<file path="config.mk">
export PLATFORM = asap7
export DESIGN_NAME = ram_line_port_flat
export DESIGN_NICKNAME = d
export VERILOG_FILES = /design/src/rtl/cache_pkg.sv /design/src/rtl/ram_line_port_if.sv /design/src/rtl/ram_line_buffer.sv /design/src/rtl/ram_line_port.sv /design/src/flat_wrapper.sv
export SDC_FILE = /design/constraint.sdc
export NUM_CORES = 1
export LEC_CHECK = 0
export BUFFER_PORTS_ARGS = -buffer_cell BUFx3_ASAP7_75t_R
export CORE_ASPECT_RATIO = 0.75
export CORE_UTILIZATION = 32
export CORNER = BC
export CTS_CLUSTER_DIAMETER = 30
export CTS_CLUSTER_SIZE = 25
export DETAILED_ROUTE_END_ITERATION = 10
export PLACE_DENSITY_LB_ADDON = 0.1
export RECOVER_POWER = 100
export SKIP_CTS_REPAIR_TIMING = 1
export SYNTH_ARGS = -nofsm -noshare
export SYNTH_HDL_FRONTEND = slang
export SYNTH_SLANG_ARGS = --single-unit
export TNS_END_PERCENT = 100
</file>
<file path="constraint.sdc">
# times in ps, capacitances in fF
create_clock -name clk -period 425 [get_ports clk]
set_input_delay 0 -clock clk [delete_from_list [all_inputs] [get_ports clk]]
set_output_delay 0 -clock clk [all_outputs]
set_load 10 [all_outputs]
</file>
<file path="src/rtl/cache_pkg.sv">
// Shared cache definitions: default geometry, line-port FSM state encoding and
// the word-index width helper used by the cache datapath and the RAM line port.
package cache_pkg;

  localparam int unsigned ADDR_WIDTH_DEFAULT = 8;
  localparam int unsigned LINE_WORDS_DEFAULT = 4;
  localparam int unsigned WORD_WIDTH_DEFAULT = 8;

  typedef enum logic [1:0] {
    StIdle  = 2'd0,
    StWrite = 2'd1,
    StRead  = 2'd2,
    StAck   = 2'd3
  } port_state_e;

  // Bits needed to index a word within a line (at least one).
  function automatic int unsigned word_idx_width(input int unsigned words);
    return (words > 1) ? $clog2(words) : 1;
  endfunction

endpackage

</file>
<file path="src/rtl/ram_line_port_if.sv">
// Bundle of the two buses around the RAM line port.
//   cache side : ram_avalid, ram_wr, ram_addr, ram_wdata -> ram_rdata, ram_ack
//   memory side: mem_req, mem_we, mem_addr, mem_wdata -> mem_ready, mem_rvalid, mem_rdata
// slave  = the line port itself; master = the cache plus external memory around it.
interface ram_line_port_if
  import cache_pkg::*;
#(
  parameter int unsigned ADDR_WIDTH = ADDR_WIDTH_DEFAULT,
  parameter int unsigned LINE_WORDS = LINE_WORDS_DEFAULT,
  parameter int unsigned WORD_WIDTH = WORD_WIDTH_DEFAULT
);
  localparam int unsigned IDX_WIDTH = word_idx_width(LINE_WORDS);

  logic                             ram_avalid;
  logic                             ram_wr;
  logic [ADDR_WIDTH-1:0]            ram_addr;
  logic [LINE_WORDS*WORD_WIDTH-1:0] ram_wdata;
  logic [LINE_WORDS*WORD_WIDTH-1:0] ram_rdata;
  logic                             ram_ack;

  logic                             mem_req;
  logic                             mem_we;
  logic [ADDR_WIDTH+IDX_WIDTH-1:0]  mem_addr;
  logic [WORD_WIDTH-1:0]            mem_wdata;
  logic                             mem_ready;
  logic                             mem_rvalid;
  logic [WORD_WIDTH-1:0]            mem_rdata;

  modport slave (
    input  ram_avalid, ram_wr, ram_addr, ram_wdata, mem_ready, mem_rvalid, mem_rdata,
    output ram_rdata, ram_ack, mem_req, mem_we, mem_addr, mem_wdata
  );

  modport master (
    output ram_avalid, ram_wr, ram_addr, ram_wdata, mem_ready, mem_rvalid, mem_rdata,
    input  ram_rdata, ram_ack, mem_req, mem_we, mem_addr, mem_wdata
  );

endinterface

</file>
<file path="src/rtl/ram_line_buffer.sv">
// LINE_WORDS x WORD_WIDTH line register.
//   load/load_line   : replace the whole line (has priority over word write)
//   wr_en/wr_idx/wr_word : write one word
//   sel_idx/sel_word : combinational word select
//   line             : whole registered line, word i at [i*WORD_WIDTH +: WORD_WIDTH]
module ram_line_buffer #(
  parameter int unsigned LINE_WORDS = 4,
  parameter int unsigned WORD_WIDTH = 8,
  parameter int unsigned IDX_WIDTH  = 2
) (
  input  logic                             clk,
  input  logic                             not_reset,
  input  logic                             load,
  input  logic [LINE_WORDS*WORD_WIDTH-1:0] load_line,
  input  logic                             wr_en,
  input  logic [IDX_WIDTH-1:0]             wr_idx,
  input  logic [WORD_WIDTH-1:0]            wr_word,
  input  logic [IDX_WIDTH-1:0]             sel_idx,
  output logic [WORD_WIDTH-1:0]            sel_word,
  output logic [LINE_WORDS*WORD_WIDTH-1:0] line
);

  logic [LINE_WORDS-1:0][WORD_WIDTH-1:0] words_q, words_d;

  always_comb begin
    words_d = words_q;
    if (load) begin
      words_d = load_line;
    end else if (wr_en) begin
      words_d[wr_idx] = wr_word;
    end
  end

  always_ff @(posedge clk or negedge not_reset) begin
    if (!not_reset) begin
      words_q <= '0;
    end else begin
      words_q <= words_d;
    end
  end

  assign sel_word = words_q[sel_idx];
  assign line     = words_q;

endmodule

</file>
<file path="src/rtl/ram_line_port.sv">
// Whole-line RAM port: turns each cache line request into LINE_WORDS single-word
// transactions on the external memory bus. Writes drain the latched eviction line;
// reads issue and collect concurrently, filling ram_rdata word by word, then ack.
//   clk, not_reset : clock, asynchronous active-low reset
//   bus            : ram_line_port_if.slave (cache request/ack + word memory bus)
// Parameters must match those of the connected interface instance.
module ram_line_port
  import cache_pkg::*;
#(
  parameter int unsigned ADDR_WIDTH = ADDR_WIDTH_DEFAULT,
  parameter int unsigned LINE_WORDS = LINE_WORDS_DEFAULT,
  parameter int unsigned WORD_WIDTH = WORD_WIDTH_DEFAULT
) (
  input  logic            clk,
  input  logic            not_reset,
  ram_line_port_if.slave  bus
);

  localparam int unsigned IDX_WIDTH = word_idx_width(LINE_WORDS);
  // One extra bit so the LINE_WORDS terminal count is representable.
  localparam int unsigned CNT_WIDTH = IDX_WIDTH + 1;
  localparam logic [CNT_WIDTH-1:0] CNT_LAST = CNT_WIDTH'(LINE_WORDS - 1);
  localparam logic [CNT_WIDTH-1:0] CNT_FULL = CNT_WIDTH'(LINE_WORDS);

  port_state_e           state_q, state_d;
  logic [ADDR_WIDTH-1:0] line_q, line_d;
  logic [CNT_WIDTH-1:0]  icnt_q, icnt_d;  // issue count (write drain or read request)
  logic [CNT_WIDTH-1:0]  rcnt_q, rcnt_d;  // read words received

  logic                  wbuf_load;
  logic                  mem_req_c;
  logic                  mem_we_c;
  logic                  rx_fire;
  logic [WORD_WIDTH-1:0] drain_word;

  logic [LINE_WORDS*WORD_WIDTH-1:0] wbuf_line_unused;
  logic [WORD_WIDTH-1:0]            rbuf_sel_unused;

  // Returned words count only inside a read and only up to a full line.
  assign rx_fire = (state_q == StRead) && bus.mem_rvalid && (rcnt_q < CNT_FULL);

  always_comb begin
    state_d   = state_q;
    line_d    = line_q;
    icnt_d    = icnt_q;
    rcnt_d    = rcnt_q;
    wbuf_load = 1'b0;
    mem_req_c = 1'b0;
    mem_we_c  = 1'b0;
    case (state_q)
      StIdle: begin
        if (bus.ram_avalid) begin
          line_d    = bus.ram_addr;
          wbuf_load = bus.ram_wr;
          state_d   = bus.ram_wr ? StWrite : StRead;
        end
      end
      StWrite: begin
        mem_req_c = 1'b1;
        mem_we_c  = 1'b1;
        if (bus.mem_ready) begin
          icnt_d = icnt_q + 1'b1;
          if (icnt_q == CNT_LAST) begin
            state_d = StAck;
          end
        end
      end
      StRead: begin
        mem_req_c = (icnt_q < CNT_FULL);
        if (mem_req_c && bus.mem_ready) begin
          icnt_d = icnt_q + 1'b1;
        end
        if (rx_fire) begin
          rcnt_d = rcnt_q + 1'b1;
          if (rcnt_q == CNT_LAST) begin
            state_d = StAck;
          end
        end
      end
      StAck: begin
        icnt_d  = '0;
        rcnt_d  = '0;
        state_d = StIdle;
      end
      default: state_d = StIdle;
    endcase
  end

  always_ff @(posedge clk or negedge not_reset) begin
    if (!not_reset) begin
      state_q <= StIdle;
      line_q  <= '0;
      icnt_q  <= '0;
      rcnt_q  <= '0;
    end else begin
      state_q <= state_d;
      line_q  <= line_d;
      icnt_q  <= icnt_d;
      rcnt_q  <= rcnt_d;
    end
  end

  // Eviction line, latched in IDLE and drained word by word.
  ram_line_buffer #(
    .LINE_WORDS (LINE_WORDS),
    .WORD_WIDTH (WORD_WIDTH),
    .IDX_WIDTH  (IDX_WIDTH)
  ) u_wbuf (
    .clk       (clk),
    .not_reset (not_reset),
    .load      (wbuf_load),
    .load_line (bus.ram_wdata),
    .wr_en     (1'b0),
    .wr_idx    ('0),
    .wr_word   ('0),
    .sel_idx   (icnt_q[IDX_WIDTH-1:0]),
    .sel_word  (drain_word),
    .line      (wbuf_line_unused)
  );

  // Fill line; kept separate so write bursts never disturb ram_rdata.
  ram_line_buffer #(
    .LINE_WORDS (LINE_WORDS),
    .WORD_WIDTH (WORD_WIDTH),
    .IDX_WIDTH  (IDX_WIDTH)
  ) u_rbuf (
    .clk       (clk),
    .not_reset (not_reset),
    .load      (1'b0),
    .load_line ('0),
    .wr_en     (rx_fire),
    .wr_idx    (rcnt_q[IDX_WIDTH-1:0]),
    .wr_word   (bus.mem_rdata),
    .sel_idx   ('0),
    .sel_word  (rbuf_sel_unused),
    .line      (bus.ram_rdata)
  );

  assign bus.mem_req   = mem_req_c;
  assign bus.mem_we    = mem_we_c;
  assign bus.mem_addr  = mem_req_c ? {line_q, icnt_q[IDX_WIDTH-1:0]} : '0;
  assign bus.mem_wdata = mem_we_c ? drain_word : '0;
  assign bus.ram_ack   = (state_q == StAck);

endmodule

</file>
<file path="src/flat_wrapper.sv">
// flat-port wrapper written by rule: the top's interface ports become plain ports
module ram_line_port_flat import cache_pkg::*;
#(
  parameter int unsigned ADDR_WIDTH = ADDR_WIDTH_DEFAULT,
  parameter int unsigned LINE_WORDS = LINE_WORDS_DEFAULT,
  parameter int unsigned WORD_WIDTH = WORD_WIDTH_DEFAULT
)
  (clk, not_reset, bus_ram_avalid, bus_ram_wr, bus_ram_addr, bus_ram_wdata, bus_mem_ready, bus_mem_rvalid, bus_mem_rdata, bus_ram_rdata, bus_ram_ack, bus_mem_req, bus_mem_we, bus_mem_addr, bus_mem_wdata);
  ram_line_port_if #(.ADDR_WIDTH(ADDR_WIDTH), .LINE_WORDS(LINE_WORDS), .WORD_WIDTH(WORD_WIDTH)) bus_i ();
  input  logic clk;
  input  logic not_reset;
  input wire logic [$bits(bus_i.ram_avalid)-1:0] bus_ram_avalid;
  input wire logic [$bits(bus_i.ram_wr)-1:0] bus_ram_wr;
  input wire logic [$bits(bus_i.ram_addr)-1:0] bus_ram_addr;
  input wire logic [$bits(bus_i.ram_wdata)-1:0] bus_ram_wdata;
  input wire logic [$bits(bus_i.mem_ready)-1:0] bus_mem_ready;
  input wire logic [$bits(bus_i.mem_rvalid)-1:0] bus_mem_rvalid;
  input wire logic [$bits(bus_i.mem_rdata)-1:0] bus_mem_rdata;
  output wire logic [$bits(bus_i.ram_rdata)-1:0] bus_ram_rdata;
  output wire logic [$bits(bus_i.ram_ack)-1:0] bus_ram_ack;
  output wire logic [$bits(bus_i.mem_req)-1:0] bus_mem_req;
  output wire logic [$bits(bus_i.mem_we)-1:0] bus_mem_we;
  output wire logic [$bits(bus_i.mem_addr)-1:0] bus_mem_addr;
  output wire logic [$bits(bus_i.mem_wdata)-1:0] bus_mem_wdata;
  assign bus_i.ram_avalid = bus_ram_avalid;
  assign bus_i.ram_wr = bus_ram_wr;
  assign bus_i.ram_addr = bus_ram_addr;
  assign bus_i.ram_wdata = bus_ram_wdata;
  assign bus_i.mem_ready = bus_mem_ready;
  assign bus_i.mem_rvalid = bus_mem_rvalid;
  assign bus_i.mem_rdata = bus_mem_rdata;
  assign bus_ram_rdata = bus_i.ram_rdata;
  assign bus_ram_ack = bus_i.ram_ack;
  assign bus_mem_req = bus_i.mem_req;
  assign bus_mem_we = bus_i.mem_we;
  assign bus_mem_addr = bus_i.mem_addr;
  assign bus_mem_wdata = bus_i.mem_wdata;
  ram_line_port #(.ADDR_WIDTH(ADDR_WIDTH), .LINE_WORDS(LINE_WORDS), .WORD_WIDTH(WORD_WIDTH)) u_core (.clk(clk), .not_reset(not_reset), .bus(bus_i));
endmodule
</file>
<file path="asap7_excerpts/config.mk">
# Excerpt of asap7/config.mk
# A value set with ?= is a default, which the design's own settings replace.
export DONT_USE_CELLS          = *x1p*_ASAP7* *xp*_ASAP7*
export DONT_USE_CELLS          += SDF* ICG*
export PLACE_DENSITY ?= 0.60
export MIN_ROUTING_LAYER       ?= M2
export MIN_CLK_ROUTING_LAYER   ?= M4
export MAX_ROUTING_LAYER       ?= M7
</file>
<file path="asap7_excerpts/tech.lef">
# Excerpt of asap7/lef/asap7_tech_1x_201209.lef
LAYER M1
  TYPE ROUTING ;
  DIRECTION VERTICAL ;
  PITCH 0.036 ;
  WIDTH 0.018 ;
END M1
LAYER M2
  TYPE ROUTING ;
  DIRECTION HORIZONTAL ;
  WIDTH 0.018 ;
  PITCH 0.045 0.036 ;
END M2
LAYER M3
  TYPE ROUTING ;
  DIRECTION VERTICAL ;
  PITCH 0.036 ;
  WIDTH 0.018 ;
END M3
LAYER M4
  TYPE ROUTING ;
  DIRECTION HORIZONTAL ;
  PITCH 0.048 ;
  WIDTH 0.024 ;
END M4
LAYER M5
  TYPE ROUTING ;
  DIRECTION VERTICAL ;
  PITCH 0.048 ;
  WIDTH 0.024 ;
END M5
LAYER M6
  TYPE ROUTING ;
  DIRECTION HORIZONTAL ;
  PITCH 0.064 ;
  WIDTH 0.032 ;
END M6
LAYER M7
  TYPE ROUTING ;
  DIRECTION VERTICAL ;
  PITCH 0.064 ;
  WIDTH 0.032 ;
  TYPE ROUTING ;
  DIRECTION VERTICAL ;
END M7
# Excerpt of asap7/lef/asap7sc7p5t_28_R_1x_220121a.lef
SITE asap7sc7p5t
  CLASS CORE ;
  SIZE 0.054 BY 0.270 ;
END asap7sc7p5t
</file>
<file path="asap7_excerpts/setRC.tcl">
# Excerpt of asap7/setRC.tcl
# Resistance in kohm and capacitance in fF, per um of wire. Final timing uses extracted values instead.
set_layer_rc -layer M2 -resistance 4.62311E-02 -capacitance 1.84542E-01
set_layer_rc -layer M3 -resistance 3.63251E-02 -capacitance 1.53955E-01
set_layer_rc -layer M4 -resistance 2.03083E-02 -capacitance 1.89434E-01
set_layer_rc -layer M5 -resistance 1.93005E-02 -capacitance 1.71593E-01
set_layer_rc -layer M6 -resistance 1.18619E-02 -capacitance 1.76146E-01
set_layer_rc -layer M7 -resistance 1.25311E-02 -capacitance 1.47030E-01
set_wire_rc -signal -resistance 3.23151E-02 -capacitance 1.73323E-01
set_wire_rc -clock -resistance 5.13971E-02 -capacitance 1.44549E-01
</file>
<file path="asap7_excerpts/cells.lib">
/* An excerpt, not the whole library; the values are those that the flow read. It holds, for a
   selection of cell families, the type with the most instances after synthesis (run 1). It also
   covers part of the worst setup path after synthesis (run 1). Some of that path's arcs have their
   delay table, with only the index points near the path's slews and loads. All files have the units
   and conditions of the first. Other cells, attributes and tables are omitted. */
/* asap7/lib/NLDM/asap7sc7p5t_AO_RVT_FF_nldm_211120.lib.gz */
library (asap7sc7p5t_AO_RVT_FF_nldm_211120) {
  delay_model : table_lookup;
  capacitive_load_unit (1,ff);
  leakage_power_unit : "1pW";
  time_unit : "1ps";
  voltage_unit : "1V";
  nom_temperature : 0;
  nom_voltage : 0.77;
  operating_conditions (PVT_0P77V_0C) {
    process : 1;
    temperature : 0;
    voltage : 0.77;
  }
  cell (AO21x1_ASAP7_75t_R) {
    area : 0.08748;
    leakage_power () {
      value : 82.0151;
    }
    pin (Y) {
      direction : output;
      function : "(A1 * A2) + (B)";
    }
    pin (A1) {
      direction : input;
      capacitance : 0.620008;
    }
    pin (A2) {
      direction : input;
      capacitance : 0.634173;
    }
    pin (B) {
      direction : input;
      capacitance : 0.634463;
    }
  }
}
/* asap7/lib/NLDM/asap7sc7p5t_INVBUF_RVT_FF_nldm_220122.lib.gz */
library (asap7sc7p5t_INVBUF_RVT_FF_nldm_211120) {
  lu_table_template (delay_template_7x7_x1) {
    variable_1 : input_net_transition;
    variable_2 : total_output_net_capacitance;
  }
  cell (INVx1_ASAP7_75t_R) {
    area : 0.04374;
    leakage_power () {
      value : 32.6162;
    }
    pin (Y) {
      direction : output;
      function : "!A";
      timing () {
        related_pin : "A";
        timing_sense : negative_unate;
        timing_type : combinational;
        cell_fall (delay_template_7x7_x1) {
          index_1 ("10, 20, 40, 80");
          index_2 ("2.88, 5.76, 11.52");
          values ( \
            "11.3697, 17.9746, 31.2557", \
            "14.3589, 21.2492, 34.4354", \
            "18.6943, 27.2499, 40.9069", \
            "24.021, 35.6269, 53.035" \
          );
        }
      }
    }
    pin (A) {
      direction : input;
      capacitance : 0.683716;
    }
  }
}
/* asap7/lib/NLDM/asap7sc7p5t_SIMPLE_RVT_FF_nldm_211120.lib.gz */
library (asap7sc7p5t_SIMPLE_RVT_FF_nldm_250407) {
  lu_table_template (delay_template_7x7) {
    variable_1 : input_net_transition;
    variable_2 : total_output_net_capacitance;
  }
  cell (AND2x2_ASAP7_75t_R) {
    area : 0.08748;
    pin (Y) {
      direction : output;
      function : "(A * B)";
      timing () {
        related_pin : "A";
        timing_sense : positive_unate;
        timing_type : combinational;
        cell_fall (delay_template_7x7) {
          index_1 ("5, 10, 20");
          index_2 ("1.44, 2.88");
          values ( \
            "14.7889, 17.0451", \
            "16.4898, 18.7461", \
            "19.8157, 22.0731" \
          );
        }
      }
    }
    pin (A) {
      direction : input;
      capacitance : 0.565527;
    }
    pin (B) {
      direction : input;
      capacitance : 0.577011;
    }
  }
  cell (NOR2x1_ASAP7_75t_R) {
    area : 0.08748;
    cell_leakage_power : 45.8729;
    leakage_power () {
      value : 45.8729;
    }
    pin (Y) {
      direction : output;
      function : "(!A * !B)";
      timing () {
        related_pin : "B";
        timing_sense : negative_unate;
        timing_type : combinational;
        cell_fall (delay_template_7x7) {
          index_1 ("20, 40");
          index_2 ("2.88, 5.76, 11.52");
          values ( \
            "15.6103, 22.5113, 35.9617", \
            "20.0074, 28.5541, 42.3803" \
          );
        }
      }
    }
    pin (A) {
      direction : input;
      capacitance : 1.08944;
    }
    pin (B) {
      direction : input;
      capacitance : 1.10419;
    }
  }
}
/* asap7/lib/NLDM/asap7sc7p5t_SEQ_RVT_FF_nldm_220123.lib */
library (asap7sc7p5t_SEQ_RVT_FF_nldm_220123) {
  lu_table_template (delay_template_7x7) {
    variable_1 : input_net_transition;
    variable_2 : total_output_net_capacitance;
  }
  cell (DFFASRHQNx1_ASAP7_75t_R) {
    area : 0.37908;
    leakage_power () {
      value : 190.671;
    }
    pin (QN) {
      direction : output;
      function : "IQN";
      timing () {
        related_pin : "CLK";
        timing_sense : non_unate;
        timing_type : rising_edge;
        cell_rise (delay_template_7x7) {
          index_1 ("5, 10");
          index_2 ("2.88, 5.76");
          values ( \
            "46.3054, 55.9834", \
            "47.8334, 57.5094" \
          );
        }
      }
    }
    pin (CLK) {
      direction : input;
      capacitance : 0.503152;
    }
    pin (D) {
      direction : input;
      capacitance : 0.623429;
    }
    pin (RESETN) {
      direction : input;
      capacitance : 0.802909;
    }
    pin (SETN) {
      direction : input;
      capacitance : 1.16446;
    }
    ff (IQN,IQNN) {
      clear : "!SETN";
      clocked_on : "CLK";
      next_state : "!D";
      preset : "!RESETN";
    }
  }
}
</file>
Cells and area after synthesis (run 1), for the excerpt's cell types
Cells by type: DFFASRHQNx1 (number 80, total area 30.326 um2); INVx1 (number 57, total area 2.493 um2); AO21x1 (number 54, total area 4.724 um2); NOR2x1 (number 51, total area 4.461 um2); AND2x2 (number 10, total area 0.875 um2); types not in the excerpt (20) (number 146, total area 14.828 um2); all cells (number 398, total area 57.708 um2).

Slew, load and delay along the worst setup path after synthesis (run 1)
Ideal clock, no wire load.

Path type: reg-to-output. Clock arrival at the launching flip-flop: 0.0 ps.

Arc by arc: DFFASRHQNx1 (timing arc CLK to QN, edges rise to rise, input slew 0.0 ps, load 3.41 fF, cell delay 46.6 ps, output arrival 46.6 ps); BUFx2 (timing arc A to Y, edges rise to rise, input slew 30.5 ps, load 7.84 fF, cell delay 28.3 ps, output arrival 74.9 ps); INVx1 (timing arc A to Y, edges rise to fall, input slew 26.5 ps, load 2.89 fF, cell delay 15.8 ps, output arrival 90.6 ps); AND2x2 (timing arc A to Y, edges fall to fall, input slew 19.8 ps, load 1.71 fF, cell delay 20.2 ps, output arrival 110.8 ps); AOI21x1 (timing arc A2 to Y, edges fall to rise, input slew 8.1 ps, load 1.68 fF, cell delay 10.8 ps, output arrival 121.6 ps); BUFx2 (timing arc A to Y, edges rise to rise, input slew 15.9 ps, load 10.62 fF, cell delay 28.9 ps, output arrival 150.6 ps); NOR2x1 (timing arc B to Y, edges rise to fall, input slew 34.3 ps, load 10.00 fF, cell delay 36.9 ps, output arrival 187.5 ps).

Data arrival time: 187.5 ps. Data required time: 425.0 ps. Slack: 237.5 ps.

==> run_results.csv, run 1 <==
group,metric,value,unit
drt,highest_layer,"M5",
synthesis,synth_flop_cell,"DFFASRHQNx1",
synthesis,synth_top_area_cell,"DFFASRHQNx1",
layout,final_nets,755,
layout,areaGrowthSynthToFinish,39.6,%
drt,route.detailed.drc,0,
setup_path,crit_path_start_kind,"flop",
synthesis,syn_inst,398,
timing,rsz0062_at_grt,"no",
power,power_density,22500,mW/mm2
timing,timing.final.ws_setup,81.0,ps
drt,wl_m2,548,um
setup_path,worst_ep_required_time,470,ps
global_routing,grt_max_degree,81,
synthesis,yosysTopAreaCellShare,52.6,%
hold_path,hp-class,"in -> reg",
layout,drive_above_1_share,45.3,%
synthesis,ys_seq_area_share,52.6,%
global_routing,grt_usage,6.35,%
floorplan,die_h,13.6,um
placed_design,placedCellCount,640,
timing,tightest_slew,287,ps
placed_design,hpwl,854,um
timing,hold_viol,67,
floorplan,dieWidth,17.5,um
clock_network,cts.clk_slew.worst_paths,19,ps
floorplan,rows,42,
clock_network,clock_path_buffers,2,
global_routing,grt_pass1_wl,1880,um
timing,finalMaxSlewViolations,0,
setup_path,worstPathMaxFanout,64,
synthesis,synth_most_common_cell,"DFFASRHQNx1",
placed_design,io_buffers,106,
drt,drt_iter0_markers,67,
drt,dr_total_vias,4482,
drt,routed_via_density,5.67,
clock_network,cts.sinks,80,
clock_network,clock_latency,48,ps
setup_path,crit_type,"reg -> reg",
timing,fin_skew,2.60,ps
timing,fmaxAchievable,2.91,GHz
outcome,failed_checks,"hold timing",
synthesis,synth_commonest_cells,"DFFASRHQNx1 (80), INVx1 (57), AO21x1 (54)",
synthesis,synthAdderAreaFrac,0,%
timing,fin_tns_setup,0,ps
drt,routed_wl,1270,um
clock_network,cts-root-buf,"BUFx4",
timing,slew_headroom,10.3,%
drt,m3_wirelength,559,um
synthesis,synth_comb_area_leader,"compound AO/OA/AOI/OAI gates",
synthesis,yosys_register_bits,80,
setup_path,crit_chain,"AND3x1, AND2x2, NOR2x1, AO21x1, BUFx2",
drt,wire_per_inst,1.61,um
setup_path,cp_slowest_cell,"AND2x2",
global_routing,grt_overflow,0,
floorplan,initial_core_util,33.0,%
timing,fin_crit,344,ps
timing,finalCritPeriodShare,80.9,%
placed_design,dp_slack,160,ps
global_routing,grt_pass1_vias,3635,
flow_run,maxCapViolCount,0,
synthesis,synth-compound-area-share,19.2,%
floorplan,core_area,175,um2
clock_network,cts_tree,"built",
drt,routed-wl-m4,100,um
clock_network,cts_buffers,9,
drt,postRouteAntennaNets,0,
synthesis,synth.distinct_cells,25,
setup_path,cp-end-kind,"flop",
setup_path,slowest_delay,93,ps
synthesis,synth_simple_gate_area_share,18.5,%
placed_design,place.gp.congestion,0.523,
power,p_leak,40.0,nW
synthesis,ys_async_sr_fraction,100,%
synthesis,postSynthAreaPerCell,0.145,um2
outcome,status,"finished, violations left",
floorplan,pin_count,107,
timing,setup_viol,0,
synthesis,netlist_area,57.7,um2
timing,fin_hold_ws,-35.4,ps
synthesis,synthXorXnorAreaFrac,0,%
synthesis,ys_warn_count,1,
synthesis,synth_area_leaders,"DFFASRHQNx1 (53%), AO21x1 (8.2%), NOR2x1 (7.7%), NAND2x1 (6.7%), OA21x2 (6.0%)",
power,ir_drop,0.00704,V
clock_network,htree_levels,3,
setup_path,cp.arrival,389,ps
layout,instances_no_fill,790,
floorplan,die-area,239,um2
drt,first_pass_iters,4,
layout,diodes,0,
[power by group]
part | switching [W] | leakage, nW | internal (W) | total, W
logic | 0.000570 | 29.2 | 0.000445 | 0.00101
clock network | 0.000102 | 1.43 | 0.0000925 | 0.000194
registers | 0.000141 | 9.34 | 0.000462 | 0.000603
total | 0.000813 | 40.0 | 0.000999 | 0.00181
[layout make-up]
type,count,area [um2]
tap,84,2.45
inverter,58,2.54
clock inverter,4,0.306
multi-input combinational,232,21.7
sequential,80,30.3
tie,80,3.50
fill,1002,94.6
timing repair buffer,240,18.3
clock buffer,12,1.50
[flip-flops by register name (all words and copies together), names as in the netlist]
signal and flops:
u_core.u_rbuf.line 32, u_core.u_wbuf.line 32, u_core.line_q 8, u_core.icnt_q 3, u_core.rcnt_q 3, u_core.state_q 2
[cells by family (layout without fill, tap and decap cells)]
| kind of cell | Yosys count | after routing |
|---|---|---|
| buffers and inverters | 85 | 314 |
| flip-flops | 80 | 80 |
| AND/OR/NAND/NOR | 120 | 120 |
| AO/OA/AOI/OAI | 112 | 112 |
| other | 1 | 80 |
[layer usage]
| metal | vias up | track usage, % |
|---|---|---|
| M4 | 67 | 3.19 |
| M3 | 207 | 10.7 |
| M2 | 2416 | 15.3 |
| M6 | 0 | 0 |
| M7 | - | 0 |
| M5 | 0 | 2.36 |
| M1 | 1792 | - |
[critical path: cells and delay by family (launching register included)]
kind            cells  cell delay (ps)
flops               1               77
buf+inv             1               14
simple gates        3              187
compound gates      1               20
[path summary, 6_finish.rpt]
check	startpoint	end	slack, ps	cells after the start
worst max register to register	u_core.state_q[1]	u_core.u_wbuf.line[28]	81	5
min in group asynchronous	not_reset	u_core.u_rbuf.line[31]	-7	1
worst min register to register	u_core.rcnt_q[2]	u_core.rcnt_q[2]	42	1
worst max-delay path	u_core.state_q[1]	u_core.u_wbuf.line[28]	81	5
max in group asynchronous	not_reset	u_core.state_q[0]	362	1
worst min-delay path	bus_mem_rdata[4]	u_core.u_rbuf.line[28]	-35	2
[through the flow]
stage	power, W	utilization, %	instance area, um2
final	0.00181	46.0	80.6
after global routing	0.00188	46.0	80.6
after CTS	0.00175	40.9	71.7
after detailed placement	0.00156	39.9	69.9
after global placement	0.00156	39.9	69.9
after floorplan	0.00139	-	61.2
[cells in the final DEF, fill, tap and decap left out]
| cell type | n |
|---|---|
| BUFx2 | 188 |
| DFFASRHQNx1 | 80 |
| TIEHIx1 | 80 |
| INVx1 | 58 |
| AO21x1 | 54 |
| BUFx3 | 52 |
| NOR2x1 | 51 |
| NAND2x1 | 44 |
| OA21x2 | 34 |
| OA211x2 | 17 |
| AND2x2 | 11 |
| BUFx4 | 9 |
| AND3x1 | 4 |
| OR3x1 | 3 |
| OR5x1 | 3 |
| OAI21x1 | 3 |
| INVx3 | 3 |
| AOI21x1 | 2 |
| AND4x1 | 2 |
| BUFx8 | 2 |
| OR2x2 | 1 |
| OR4x1 | 1 |
| AOI22x1 | 1 |
| OA222x2 | 1 |
| BUFx12 | 1 |
| INVx4 | 1 |
(Power assumes the default switching activity.)
==> run 2, diff against run 1 <==
ABC_AREA = 1   (was not set)
clock period = 320 ps   (was 425 ps; I/O delays follow)
==> run 2 against run 1 <==
The flow still finishes with violations (hold timing). First-iteration DRC count grew 36%. Maximum frequency increased by 21%. Clock skew grew 0.33 ps. Sequential power rose by 12%. Worst hold slack gained 10 ps. Critical endpoint is now u_core.u_wbuf.line[4]. Largest cell class unchanged.
==> run_results.csv, run 2 <==
group,metric,value,unit
drt,dr_total_vias,4902,
clock_network,cts_tree,"built",
flow_run,maxCapViolCount,0,
clock_network,cts.sinks,80,
synthesis,synth_commonest_cells,"DFFASRHQNx1 (80), INVx1 (76), NAND2x1 (47)",
layout,drive_above_1_share,42.3,%
synthesis,ys_warn_count,1,
setup_path,cp.arrival,320,ps
timing,rsz0062_at_grt,"no",
timing,slew_headroom,6.16,%
clock_network,htree_levels,3,
global_routing,grt_pass1_wl,2060,um
floorplan,die-area,250,um2
clock_network,cts_buffers,9,
synthesis,synthAdderAreaFrac,0,%
outcome,status,"finished, violations left",
drt,postRouteAntennaNets,0,
setup_path,crit_path_start_kind,"flop",
timing,tightest_slew,300,ps
synthesis,synthXorXnorAreaFrac,0,%
layout,layout_common_cells,"BUFx2 (195), DFFASRHQNx1 (80), TIEHIx1 (80)",
timing,hold_viol,42,
global_routing,grt_usage,6.53,%
timing,finalCritPeriodShare,89.2,%
clock_network,cts.clk_slew.worst_paths,19,ps
floorplan,rows,43,
timing,setup_viol,0,
synthesis,synth-compound-area-share,20.8,%
global_routing,grt_pass1_vias,4027,
synthesis,synth_simple_gate_area_share,19.1,%
drt,routed_via_density,5.93,
layout,areaGrowthSynthToFinish,38.1,%
synthesis,postSynthAreaPerCell,0.145,um2
layout,final_common_cell,"BUFx2",
drt,routed_wl,1400,um
setup_path,crit_type,"reg -> reg",
setup_path,worst_ep_required_time,354,ps
power,ir_drop,0.00967,V
placed_design,hpwl,952,um
setup_path,crit_chain,"NAND2x1, NOR2x2, NAND2x1, BUFx6f, OA21x2, BUFx2",
synthesis,ys_async_sr_fraction,100,%
synthesis,syn_inst,421,
floorplan,initial_core_util,33.1,%
drt,wire_per_inst,1.70,um
synthesis,synth_comb_area_leader,"compound AO/OA/AOI/OAI gates",
setup_path,reg2regPathDepth,6,
power,design_power_total,0.00222,W
synthesis,synth_top_area_cell,"DFFASRHQNx1",
clock_network,clock_latency,47,ps
layout,instances_no_fill,826,
placed_design,dp_slack,83.6,ps
synthesis,synth_flop_cell,"DFFASRHQNx1",
setup_path,slowest_delay,78,ps
outcome,failed_checks,"hold timing",
floorplan,die_h,14.0,um
timing,fin_tns_setup,0,ps
layout,fillers,1024,
floorplan,dieWidth,17.9,um
timing,timing.final.ws_setup,34.6,ps
synthesis,synth_area_leaders,"DFFASRHQNx1 (50%), NAND2x1 (6.7%), INVx1 (5.5%), AO21x1 (5.3%), OAI21x1 (5.0%)",
synthesis,netlist_area,61.0,um2
setup_path,worstPathMaxFanout,29,
placed_design,place.gp.congestion,0.517,
global_routing,grt_overflow,0,
power,p_leak,40.6,nW
synthesis,yosys_register_bits,80,
timing,fin_crit,285,ps
drt,first_pass_iters,3,
timing,fin_skew,2.93,ps
layout,diodes,0,
placed_design,placedCellCount,672,
synthesis,ys_seq_area_share,49.7,%
drt,drt_iter0_markers,91,
floorplan,core_area,184,um2
setup_path,critPathMostFrequentCell,"NAND2x1",
clock_network,clock_path_buffers,2,
timing,fmaxAchievable,3.50,GHz
timing,finalMaxSlewViolations,0,
hold_path,hp-class,"in -> reg",
clock_network,cts-root-buf,"BUFx4",
drt,route.detailed.drc,0,
global_routing,grt_max_degree,81,
floorplan,pin_count,107,
hold_path,min_path_cells,3,
synthesis,yosysTopAreaCellShare,49.7,%
layout,final_nets,790,
setup_path,cp_slowest_cell,"DFFASRHQNx1",
power,power_density,26300,mW/mm2
placed_design,io_buffers,106,
synthesis,synth_most_common_cell,"DFFASRHQNx1",
timing,fin_hold_ws,-24.9,ps
setup_path,cp-end-kind,"flop",
synthesis,synth.distinct_cells,25,
[run 2: cell types whose count changed in the layout (fill, tap and decap cells not counted), moves of 7 or more]
cell and change:
BUFx2 +7, AOI21x1 +9, AO22x1 +8, AO21x1 -17
OA21x2 -7, OA211x2 -17, NOR2x1 -26, OAI21x1 +23
AND3x1 +23, AND2x2 -9, NAND2x1 +9, AO21x2 +11
INVx1 +18
[run 2: area by class of cell]
| cell class | instances | area [um2] | share of cell area (%) |
|---|---|---|---|
| clock inverters | 2 | 0.146 | 0.173 |
| clock buffers | 13 | 1.53 | 1.82 |
| inverters | 78 | 3.56 | 4.22 |
| repair buffers | 247 | 18.9 | 22.4 |
| tie cells | 80 | 3.50 | 4.15 |
| multi-input cells | 240 | 23.8 | 28.3 |
| flip-flops and latches | 80 | 30.3 | 36.0 |
| well taps | 86 | 2.51 | 2.98 |
[run 2: path summary, 6_finish.rpt]
kind                              startpoint  slack (ps)                      to
hold / removal              bus_mem_rdata[0]         -25   u_core.u_rbuf.line[8]
max in group asynchronous          not_reset         252  u_core.u_wbuf.line[31]
hold reg to reg             u_core.rcnt_q[2]          46        u_core.rcnt_q[2]
setup reg to reg           u_core.state_q[1]          35   u_core.u_wbuf.line[4]
min in group asynchronous          not_reset          -2  u_core.u_rbuf.line[21]
setup / recovery           u_core.state_q[1]          35   u_core.u_wbuf.line[4]
[run 2: kinds of logic (layout without fill, tap and decap cells)]
kind of cell,after synthesis,in the layout
buffers and inverters,100,340
AND/OR/NAND/NOR,119,119
other,1,80
flip-flops,80,80
AO/OA/AOI/OAI,121,121
[run 2: worst max-delay path: cells and delay by family, from the launching register on]
family	cells	cell delay, ps
flip-flops	1	78
AND/OR/NAND/NOR	3	107
buffers and inverters	2	46
AO/OA/AOI/OAI	1	24
[run 2: stage by stage]
stage               hold slack (ps)  utilization [%]  area (um2)
floorplan                     -16.9                -        64.4
global placement               13.9             40.0        73.7
detailed placement             14.0             40.0        73.7
CTS                           -40.0             40.9        75.4
global route                  -27.0             45.7        84.2
finish                        -24.9             45.7        84.2
[run 2: where the power goes]
part           internal, W  leakage, nW  switching [W]  total [W]
Sequential        0.000564         8.97       0.000109   0.000673
Clock             0.000120         1.33       0.000128   0.000248
Combinational     0.000510         30.3       0.000787    0.00130
[run 2: layer usage]
metal | routed length (um) | global-route usage (%)
M7 | 0 | 0
M6 | 0 | 0
M5 | 68 | 2.71
M4 | 117 | 3.02
M3 | 597 | 10.8
M2 | 617 | 16.0
==> run 3, diff against run 2 <==
clock period = 229 ps   (was 320 ps; I/O delays follow)
==> run 3 against run 2 <==
Sequential cell count unchanged. The run still ends with hold timing unresolved. Final cell count increased by 1.5%. Utilization increased by 0.78 points. Design area increased by 1.7%. Highest routed layer unchanged. Non-clock buffer count increased by 11. Clock power increased by 38%. Critical path type unchanged.
==> run_results.csv, run 3 (same netlist as run 2, synthesis figures left out) <==
group,metric,value,unit
layout,final_common_cell,"BUFx2",
setup_path,cp_num_cells,7,
floorplan,core_area,184,um2
drt,drt_iter0_markers,63,
setup_path,worst-path-buf-inv,3,
global_routing,grt_usage,6.59,%
flow_run,maxCapViolCount,0,
placed_design,hpwl,981,um
drt,route.detailed.drc,0,
layout,layout_common_cells,"BUFx2 (182), DFFASRHQNx1 (80), TIEHIx1 (80)",
clock_network,clock_latency,48,ps
setup_path,cp.arrival,256,ps
clock_network,cts-root-buf,"BUFx4",
placed_design,placedCellCount,680,
setup_path,reg2regPathDepth,7,
global_routing,grt_pass1_wl,2060,um
timing,setup_viol,0,
power,p_leak,42.2,nW
timing,fin_skew,2.94,ps
global_routing,grt_pass1_vias,4016,
timing,hold_viol,38,
floorplan,rows,43,
timing,tightest_slew,190,ps
setup_path,critPathMostFrequentCell,"BUFx2",
outcome,status,"finished, violations left",
setup_path,crit_path_start_kind,"flop",
timing,fin_tns_setup,0,ps
drt,routed_via_density,5.76,
setup_path,worst_ep_required_time,264,ps
timing,finalMaxSlewViolations,0,
layout,postLayoutCellArea,85.7,um2
layout,areaGrowthSynthToFinish,40.5,%
setup_path,worstPathMaxFanout,32,
clock_network,clock_path_buffers,2,
layout,final_nets,801,
layout,instances_no_fill,838,
drt,dr_total_vias,4827,
clock_network,cts_tree,"built",
clock_network,cts.clk_slew.worst_paths,18,ps
placed_design,place.gp.congestion,0.532,
setup_path,crit_chain,"NAND2x2, NOR2x1, BUFx3, AND3x1, BUFx2, AO21x1, BUFx2",
global_routing,grt_overflow,0,
setup_path,cp-end-kind,"flop",
drt,wire_per_inst,1.68,um
layout,drive_above_1_share,43.9,%
outcome,failed_checks,"hold timing",
timing,fin_crit,221,ps
power,ir_drop,0.0145,V
floorplan,initial_core_util,33.1,%
timing,fin_hold_ws,-25.5,ps
placed_design,place_area,74.5,um2
clock_network,htree_levels,3,
hold_path,min_path_cells,3,
setup_path,crit_type,"reg -> reg",
setup_path,crit_family,"flip-flops",
layout,diodes,0,
setup_path,cp_slowest_cell,"DFFASRHQNx1",
floorplan,dieWidth,17.9,um
global_routing,grt_max_degree,59,
timing,finalCritPeriodShare,96.7,%
drt,first_pass_iters,4,
floorplan,pin_count,107,
timing,fmaxAchievable,4.52,GHz
clock_network,cts.sinks,80,
power,design_power_total,0.00316,W
clock_network,cts_buffers,9,
drt,postRouteAntennaNets,0,
placed_design,io_buffers,106,
hold_path,hp-class,"in -> reg",
floorplan,die_h,14.0,um
timing,slew_headroom,40.6,%
setup_path,slowest_delay,68,ps
power,power_density,36900,mW/mm2
floorplan,die-area,250,um2
drt,routed_wl,1410,um
-- run 3: final cells by class --
cell class	count	area [um2]
fill	1039	98.6
tap	86	2.51
clock inverter	2	0.146
clock buffer	14	1.55
inverter	78	3.59
timing repair buffer	258	20.0
tie	80	3.50
sequential	80	30.3
multi-input combinational	240	24.1
-- run 3: where the power goes --
part | total, W | switching [W] | internal [W]
sequential | 0.000917 | 0.000130 | 0.000787
combinational | 0.00190 | 0.00114 | 0.000765
clock | 0.000343 | 0.000179 | 0.000164
-- run 3: metal layers --
| layer | wire length (um) | track usage, % |
|---|---|---|
| M5 | 69 | 2.32 |
| M4 | 122 | 3.35 |
| M3 | 591 | 10.7 |
| M2 | 621 | 16.5 |
| M6 | 0 | 0 |
| M7 | 0 | 0 |
-- run 3: worst register-to-register path: stages (launching register included) --
cell,delay [ps]
DFFASRHQNx1,68
NAND2x2,17
NOR2x1,18
BUFx3,40
AND3x1,28
BUFx2,14
AO21x1,11
BUFx2,13
-- run 3: path summary, 6_finish.rpt --
check	startpoint	end	slack (ps)
max in group asynchronous	not_reset	u_core.u_wbuf.line[31]	154
max reg2reg	u_core.state_q[0]	u_core.u_wbuf.line[22]	8
min in group asynchronous	not_reset	u_core.u_rbuf.line[5]	8
min	bus_mem_rdata[3]	u_core.u_rbuf.line[11]	-25
max	u_core.state_q[0]	u_core.u_wbuf.line[22]	8
min reg2reg	u_core.rcnt_q[2]	u_core.rcnt_q[2]	47
-- run 3: per-stage QoR --
stage / util, % / setup WS [ps] / hold slack, ps
floorplan: - / 44.7 / -16.9
CTS: 41.3 / -14.5 / -46.4
global route: 46.5 / -0.781 / -28.2
detailed placement: 40.4 / 30.5 / 5.64
global placement: 40.4 / 31.8 / 5.38
finish: 46.5 / 7.59 / -25.5
